`src/rtl/valid_ack_fifo_bridge.sv`:
```
// Valid/ack to valid/ack bridge with a DEPTH-entry FIFO, a fill-level counter
// and a sticky consumer-ack timeout flag. Single clock domain.
module valid_ack_fifo_bridge #(
    parameter int DATA_W  = 8,
    parameter int DEPTH   = 4,
    parameter int TIMEOUT = 16
) (
    input  logic                         clk,
    input  logic                         rstn,
    input  logic                         in_valid,
    input  logic [DATA_W-1:0]            in_data,
    output logic                         in_ack,
    output logic                         out_valid,
    output logic [DATA_W-1:0]            out_data,
    input  logic                         out_ack,
    output logic [$clog2(DEPTH+1)-1:0]   level,
    output logic                         timeout_err,
    input  logic                         clr_err
);

    localparam int PW = $clog2(DEPTH);
    localparam int LW = $clog2(DEPTH + 1);
    localparam int CW = (TIMEOUT > 1) ? $clog2(TIMEOUT) : 1;

    localparam logic [LW-1:0] FULL_LVL = LW'(DEPTH);
    localparam logic [CW-1:0] CNT_MAX  = CW'((TIMEOUT > 0) ? TIMEOUT - 1 : 0);
    localparam logic [CW-1:0] CNT_HIT  = CW'((TIMEOUT > 1) ? TIMEOUT - 2 : 0);

    localparam logic       RX_IDLE = 1'b0;
    localparam logic       RX_ACK  = 1'b1;
    localparam logic [1:0] TX_IDLE = 2'd0;
    localparam logic [1:0] TX_WAIT = 2'd1;
    localparam logic [1:0] TX_REL  = 2'd2;

    logic [DATA_W-1:0] r_mem [DEPTH];
    logic [PW-1:0]     r_wptr;
    logic [PW-1:0]     r_rptr;
    logic [LW-1:0]     r_level;
    logic              r_rx_state;
    logic [1:0]        r_tx_state;
    logic              r_in_ack;
    logic              r_out_valid;
    logic [DATA_W-1:0] r_out_data;
    logic [CW-1:0]     r_cnt;
    logic              r_err;

    logic w_push;
    logic w_pop;
    logic w_load;
    logic w_to_set;

    // Acceptance looks only at the registered level, so a slot freed by a pop
    // becomes usable on the following edge.
    assign w_push   = (r_rx_state == RX_IDLE) && in_valid && (r_level != FULL_LVL);
    assign w_pop    = (r_tx_state == TX_WAIT) && out_ack;
    assign w_load   = (r_tx_state == TX_IDLE) && (r_level != '0);
    assign w_to_set = (TIMEOUT != 0) && (r_tx_state == TX_WAIT) && !out_ack &&
                      ((TIMEOUT == 1) || (r_cnt == CNT_HIT));

    assign in_ack      = r_in_ack;
    assign out_valid   = r_out_valid;
    assign out_data    = r_out_data;
    assign level       = r_level;
    assign timeout_err = r_err;

    always_ff @(posedge clk) begin
        if (w_push) begin
            r_mem[r_wptr] <= in_data;
        end
    end

    always_ff @(posedge clk or negedge rstn) begin
        if (!rstn) begin
            r_rx_state <= RX_IDLE;
            r_in_ack   <= 1'b0;
            r_wptr     <= '0;
        end else begin
            case (r_rx_state)
                RX_IDLE: begin
                    if (w_push) begin
                        r_in_ack   <= 1'b1;
                        r_wptr     <= r_wptr + PW'(1);
                        r_rx_state <= RX_ACK;
                    end
                end
                RX_ACK: begin
                    if (!in_valid) begin
                        r_in_ack   <= 1'b0;
                        r_rx_state <= RX_IDLE;
                    end
                end
                default: begin
                    r_in_ack   <= 1'b0;
                    r_rx_state <= RX_IDLE;
                end
            endcase
        end
    end

    // The presented word stays counted in level until the consumer acks it.
    always_ff @(posedge clk or negedge rstn) begin
        if (!rstn) begin
            r_tx_state  <= TX_IDLE;
            r_out_valid <= 1'b0;
            r_out_data  <= '0;
            r_rptr      <= '0;
            r_cnt       <= '0;
        end else begin
            case (r_tx_state)
                TX_IDLE: begin
                    if (w_load) begin
                        r_out_data  <= r_mem[r_rptr];
                        r_out_valid <= 1'b1;
                        r_cnt       <= '0;
                        r_tx_state  <= TX_WAIT;
                    end
                end
                TX_WAIT: begin
                    if (out_ack) begin
                        r_out_valid <= 1'b0;
                        r_rptr      <= r_rptr + PW'(1);
                        r_tx_state  <= TX_REL;
                    end else if (r_cnt != CNT_MAX) begin
                        r_cnt <= r_cnt + CW'(1);
                    end
                end
                TX_REL: begin
                    if (!out_ack) begin
                        r_tx_state <= TX_IDLE;
                    end
                end
                default: begin
                    r_out_valid <= 1'b0;
                    r_tx_state  <= TX_IDLE;
                end
            endcase
        end
    end

    always_ff @(posedge clk or negedge rstn) begin
        if (!rstn) begin
            r_level <= '0;
        end else begin
            case ({w_push, w_pop})
                2'b10:   r_level <= r_level + LW'(1);
                2'b01:   r_level <= r_level - LW'(1);
                default: r_level <= r_level;
            endcase
        end
    end

    // A set on the same edge as a clear takes priority.
    always_ff @(posedge clk or negedge rstn) begin
        if (!rstn) begin
            r_err <= 1'b0;
        end else if (w_to_set) begin
            r_err <= 1'b1;
        end else if (clr_err) begin
            r_err <= 1'b0;
        end
    end

endmodule
```
`config.mk`:
```
export PLATFORM = ihp-sg13g2
export DESIGN_NAME = valid_ack_fifo_bridge
export DESIGN_NICKNAME = d
export VERILOG_FILES = /design/src/rtl/valid_ack_fifo_bridge.sv
export SDC_FILE = /design/constraint.sdc
export NUM_CORES = 1
export LEC_CHECK = 0
export BUFFER_PORTS_ARGS = -buffer_cell sg13g2_buf_2
export CAP_MARGIN = 20
export CORE_ASPECT_RATIO = 0.8
export CORE_MARGIN = 25
export CORE_UTILIZATION = 26
export CTS_BUF_LIST = sg13g2_buf_4
export DETAILED_ROUTE_END_ITERATION = 10
export MAX_ROUTING_LAYER = Metal4
export PLACE_DENSITY = 0.46
export SLEW_MARGIN = 5
export SYNTH_ARGS = -nofsm -noshare
export SYNTH_HDL_FRONTEND = slang
export SYNTH_SLANG_ARGS = --single-unit
```
`constraint.sdc`:
```
create_clock -name clk -period 1.1 [get_ports clk]
set_input_delay 0.055 -clock clk [delete_from_list [all_inputs] [get_ports clk]]
set_output_delay 0.055 -clock clk [all_outputs]
set_load 0.05 [all_outputs]
```
Yosys cells after proc, flatten, opt, wreduce, memory -nomap -nowiden
Memory sizes are Yosys's and may differ from the RTL's. A register that Yosys moved wholly into a read port is not among the register bits.
Index checks and enable logic that the tools add are counted.

word-level totals
  flip-flop bits (word level) = 17
  output and inout bits = 14
  bits of input ports = 13
  RAM bits = 32
  latch bits = 0
  memories = 1
  bits in read-only memories = 0
  word-level logic and storage cells = 72

operators by class
  magnitude comparators = 0
  equal/unequal tests = 14
  multiplexer cells = 21
  div/mod/pow operators = 0
  $add $sub $neg = 5
  bitwise operators = 2
  reduce and logical (&&, ||, !) cells = 20
  shift operators = 0
  multiply operators = 0

memory list
  memory  depth  bits a word  read ports  clocked after Yosys merged registers in  wr ports  line  RTL
  r_mem   4      8            1           1                                        1         35    logic [DATA_W-1:0] r_mem [DEPTH];

operators by type and width
  cell                                                  number
  two-way mux 4 bit                                     3
  inequality test 2 bit (second input constant)         6
  two-way mux 1 bit                                     9
  case mux 4 bit (2 select lines)                       1
  AND reduction 2 bit                                   4
  logical AND 1 bit                                     6
  two-way mux 2 bit                                     3
  case mux 2 bit (3 select lines)                       1
  case mux 3 bit (2 select lines)                       1
  AND reduction 3 bit                                   2
  nonzero test 2 bit                                    3
  adder 2 x 1 -> 2 bit (second input constant)          2
  adder 4 x 1 -> 4 bit (second input constant)          1
  equality test 2 x 1 -> 1 bit (second input constant)  2
  equality test 2 bit (second input constant)           2
  equality test 4 bit (second input constant)           1
  inequality test 4 bit (second input constant)         1
  case mux 1 bit (2 select lines)                       2
  AND reduction 4 bit                                   1
  adder 3 x 1 -> 3 bit (second input constant)          1
  inequality test 3 bit (second input constant)         1
  case mux 1 bit (3 select lines)                       1
  nonzero test 3 bit                                    1
  subtractor 3 x 1 -> 3 bit (second input constant)     1
  4 further kinds                                       6

Logic depth before layout (Yosys ltp)
  depth after elaboration = 5
  depth in mapped cells = 6
  mapped depth without buffers = 4

Worst setup path before layout
OpenSTA, ideal clock, no wires.

  kind = flip-flop to flip-flop
  start = reg r_level[0], in the netlist level[0]
  end = mem r_mem[1][0]
  path buffers = 2
  slack = -87 ps
  arrival = 1065 ps
  clock period less this slack = 1187 ps
  required time = 978 ps
  setup time = 122 ps
  cell stages (with the launch flop) = 7
  path through = dfrbpq_1 buf_16 nor2_2 a21oi_2 and3_1 buf_8 mux2_1

between the ends
  cells in the longest elaborated chain, start to end = 4

ends and longest elaborated chain
  what                                     line  RTL
  start, declared                          38    logic [LW-1:0] r_level;
  start signal, assigned                   145   2'b10: r_level <= r_level + LW'(1);
  start signal, assigned                   146   2'b01: r_level <= r_level - LW'(1);
  start signal, assigned                   147   default: r_level <= r_level;
  inequality test 3 bit                    54    assign w_push = (r_rx_state == RX_IDLE) && in_valid && (r_level != FULL_LVL);
  logical AND 1 bit                        54
  two-way mux 1 bit                        67    if (w_push) begin
  two-way mux 1 bit (not written as such)  68    r_mem[r_wptr] <= in_data;
  end, declared                            35

No other way between the ends.

Worst setup path after layout
  start = reg r_rx_state
  end = mem r_mem[3][2]

between the ends
  cells in the longest elaborated chain, start to end = 5

ends and longest elaborated chain
  what                                     line  RTL
  start, declared                          39    logic r_rx_state;
  start signal, assigned                   74    r_rx_state <= RX_IDLE;
  start signal, assigned                   83    r_rx_state <= RX_ACK;
  start signal, assigned                   89    r_rx_state <= RX_IDLE;
  inverter 1 bit (no source line)          --
  logical AND 1 bit (2 in a row)           54
  two-way mux 1 bit                        67
  two-way mux 1 bit (not written as such)  68

No other way between the ends.

==> results.yml <==
drt:
  wl_per_cell_um: 25.8
  ant_nets: 0
  dr_wl_metal4_um: 17
  dr_wl_metal3_um: 3850
  wl_um: 7900
  num_vias: 1650
  wl_metal2_um: 4030
  first_pass_iters: 3
  remaining_drc_errors: 0
  drtIter0Drc: 47
  vias_per_cell: 5.39
power:
  vdd_drop_max_mv: 9.85
  leakage_nw: 761
  p_per_area_nw_per_um2: 1410
floorplan:
  core-area_um2: 17500
  placementRows: 31
  taps: 0
  start_util_pct: 26.7
  dieWidth_um: 200
  io_pins: 27
  dieArea_um2: 34000
  die_h_um: 170
cells_and_area:
  drive_above_1_share_pct: 19.6
  diodes: 0
  nets: 306
  fillers: 1143
  fin_cells: 306
  postLayoutCoreUtil_pct: 33.0
  layout.area.seq_um2: 2800
  syn2layout_area_growth_pct: 23.4
  multi_input_area_um2: 1690
status:
  violations: "max-fanout violations"
  status: "complete, but fails checks"
placed_design:
  port_buffers: 26
  dp_cells: 256
  dpl_worst_slack_ns: 0.0212
  gp_congestion: 0.571
  dp_hpwl_um: 5730
run:
  cap_violations: 0
cts:
  numCtsBuffers: 17
  cts.clk_slew.worst_paths_ns: 0.04
  clockBufferDepth: 2
  clock_latency_ns: 0.29
  cts-root-buf: "buf_4"
  cts.sinks: 57
  htree_levels: 4
  cts_tree: "done"
logic_synthesis:
  synth_xor_area_share_pct: 1.24
  ys_warn_count: 1
  syn_avg_cell_area_um2: 25.3
  yosysUniqueCellTypes: 34
  synth_simple_gate_area_share_pct: 8.82
  yosysTopAreaCell: "dfrbpq_1"
  synthCells: 185
  synth.cell_area_um2: 4670
  synth_seq_cells: 57
  synth_top_area_share_pct: 59.8
  muxShareOfSynthArea_pct: 22.4
  synth-main-ff-cell: "dfrbpq_1"
  synth.area.top_cells: "dfrbpq_1, mux2_1, mux4_1"
  synth_comb_area_leader: "multiplexers"
  synth_compound_area_share_pct: 3.77
  seq_area_frac_synth_pct: 59.8
critical_path:
  arrival_ns: 1.25
  r2r-start: "r_rx_state$_DFF_PN0_"
  critPathLaunch: "r_rx_state$_DFF_PN0_"
  startpoint_type: "flip-flop"
  critical_path_required_ns: 1.27
  critPathMaxFanout: 5
  critPathKind: "reg -> reg"
  worst_setup_path_end_kind: "flip-flop"
sta:
  relSlewSlack_pct: 88.3
  fin_ws_ns: 0.0157
  rsz0062_at_grt: "true"
  setup_viol: 0
  tightestPinTransition_ns: 0.293
  fin_crit_ns: 1.08
  hold_viol_final: 0
  fmax_mhz: 922
  finalSetupTns_ns: 0
  clock_skew_ns: 0.0113
  finalMaxSlewViolations: 0
  finalCritPeriodShare_pct: 98.6
  drv_fanout: 1
grt:
  antenna_found_initial: 0
  grt_pass1_vias: 1910
  grtUsageTotal_pct: 4.83
  grt_start_max_net_pins: 17
  grt_pass1_wl_um: 12500
  grt.overflow.total: 0
worst_hold_path:
  hp-start: "out_valid$_DFFE_PN0P_"
  hold_class: "reg -> reg"
## where the power goes
| group | internal (W) | total, W | switching, W |
|---|---|---|---|
| clock network | 0.000602 | 0.00115 | 0.000552 |
| logic | 0.00132 | 0.00244 | 0.00112 |
| registers | 0.00415 | 0.00454 | 0.000393 |
| total | 0.00607 | 0.00814 | 0.00207 |
## final timing paths
kind | to | slack, ns | depth (start not counted)
min | out_valid$_DFFE_PN0P_ | 0.32 | 1
max in group asynchronous | level[0]$_DFFE_PN0P_ | 0.44 | 3
max | r_mem[3][2]$_DFFE_PP_ | 0.02 | 6
min in group asynchronous | r_rx_state$_DFF_PN0_ | 0.35 | 2
max reg2reg | r_mem[3][2]$_DFFE_PP_ | 0.02 | 6
min reg2reg | out_valid$_DFFE_PN0P_ | 0.32 | 1
## sequential cells by signal (all words and copies together) (netlist names)
| name | count |
|---|---|
| r_tx_state | 2 |
| in_ack | 1 |
| r_mem | 32 |
| r_wptr | 2 |
| timeout_err | 1 |
| level | 3 |
| r_cnt | 4 |
| out_valid | 1 |
| r_rptr | 2 |
| r_rx_state | 1 |
| out_data | 8 |
## synth_stat cells (2+ instances only)
| master | count |
|---|---|
| a21oi_1 | 8 |
| a221oi_1 | 2 |
| buf_1 | 2 |
| buf_2 | 2 |
| buf_4 | 3 |
| dfrbpq_1 | 57 |
| inv_1 | 6 |
| mux2_1 | 41 |
| mux4_1 | 8 |
| nand2_1 | 3 |
| nand2b_1 | 4 |
| nand3_1 | 8 |
| nand3b_1 | 3 |
| nor2_1 | 4 |
| nor2b_1 | 4 |
| nor3_1 | 5 |
| nor4_1 | 3 |
| o21ai_1 | 4 |
| xnor2_1 | 2 |
| xor2_1 | 2 |
## metrics by stage
step / hold slack [ns] / instance area [um2] / total power [W]
after global placement: 0.247 / 5170 / 0.00701
final: 0.317 / 5760 / 0.00814
after floorplan: 0.134 / 4900 / 0.00642
after global routing: 0.309 / 5760 / 0.00861
after detailed placement: 0.241 / 5170 / 0.00701
after CTS: 0.319 / 5700 / 0.00822
## placed cells by master (no fill, tap or decap)
master and instances:
nand3b_1 3, and3_1 1, buf_4 18, nor3_1 5, dfrbpq_1 54, nand4_1 1
nor4_1 3, xor2_1 2, a21oi_1 8, dlygate4sd3_1 12, a21oi_2 1, nand2b_2 1
dfrbpq_2 3, nand2b_1 4, nand3_1 8, inv_1 21, xnor2_1 2, o21ai_1 4
nor2_1 4, mux2_1 41, buf_1 20, a21o_1 1, and4_1 1, nor2b_1 4
nand2_1 3, buf_8 1, a22oi_1 1, buf_2 33, a221oi_1 2, nor2_2 1
and4_2 1, or2_2 1, mux4_1 8, or2_1 1, tiehi 32
## area by class of cell
| class | count | area share [%] |
|---|---|---|
| Sequential cell | 57 | 48.5 |
| Clock inverter | 15 | 1.42 |
| Multi-Input combinational cell | 112 | 29.4 |
| Clock buffer | 17 | 4.28 |
| Timing Repair Buffer | 67 | 11.8 |
| Tie cell | 32 | 4.03 |
| Inverter | 6 | 0.567 |
## cells by family after synthesis
logic type,Yosys count
muxes,49
AOI/OAI and AO/OA,17
DFF,57
xor gates and xnor gates,4
and+or+nand+nor,42
buffers and inverters,15
other,1
## what timing repair did
| item | in CTS | in global routing |
|---|---|---|
| hold buffers | 12 | 0 |
| endpoints found under the hold margin | 38 | 0 |
| endpoints found under the setup margin | 0 | 23 |
| gates resized for setup | 0 | 5 |
| setup buffers | 0 | 6 |
## routing by layer
| metal | GRT usage [%] | vias up | share of wire (%) |
|---|---|---|---|
| Metal1 | - | 930 | - |
| Metal2 | 7.94 | 715 | 51 |
| Metal3 | 6.17 | 5 | 49 |
| Metal4 | 0 | 0 | 0.22 |
| Metal5 | - | - | 0 |
## critical path: stages (launching register included)
cell and delay (ns):
dfrbpq_2 0.19, nand2b_2 0.12, a21oi_2 0.12, buf_1 0.11, nand3_1 0.14, buf_2 0.14, mux2_1 0.14
No activity file was read; power rests on OpenSTA's default activity.
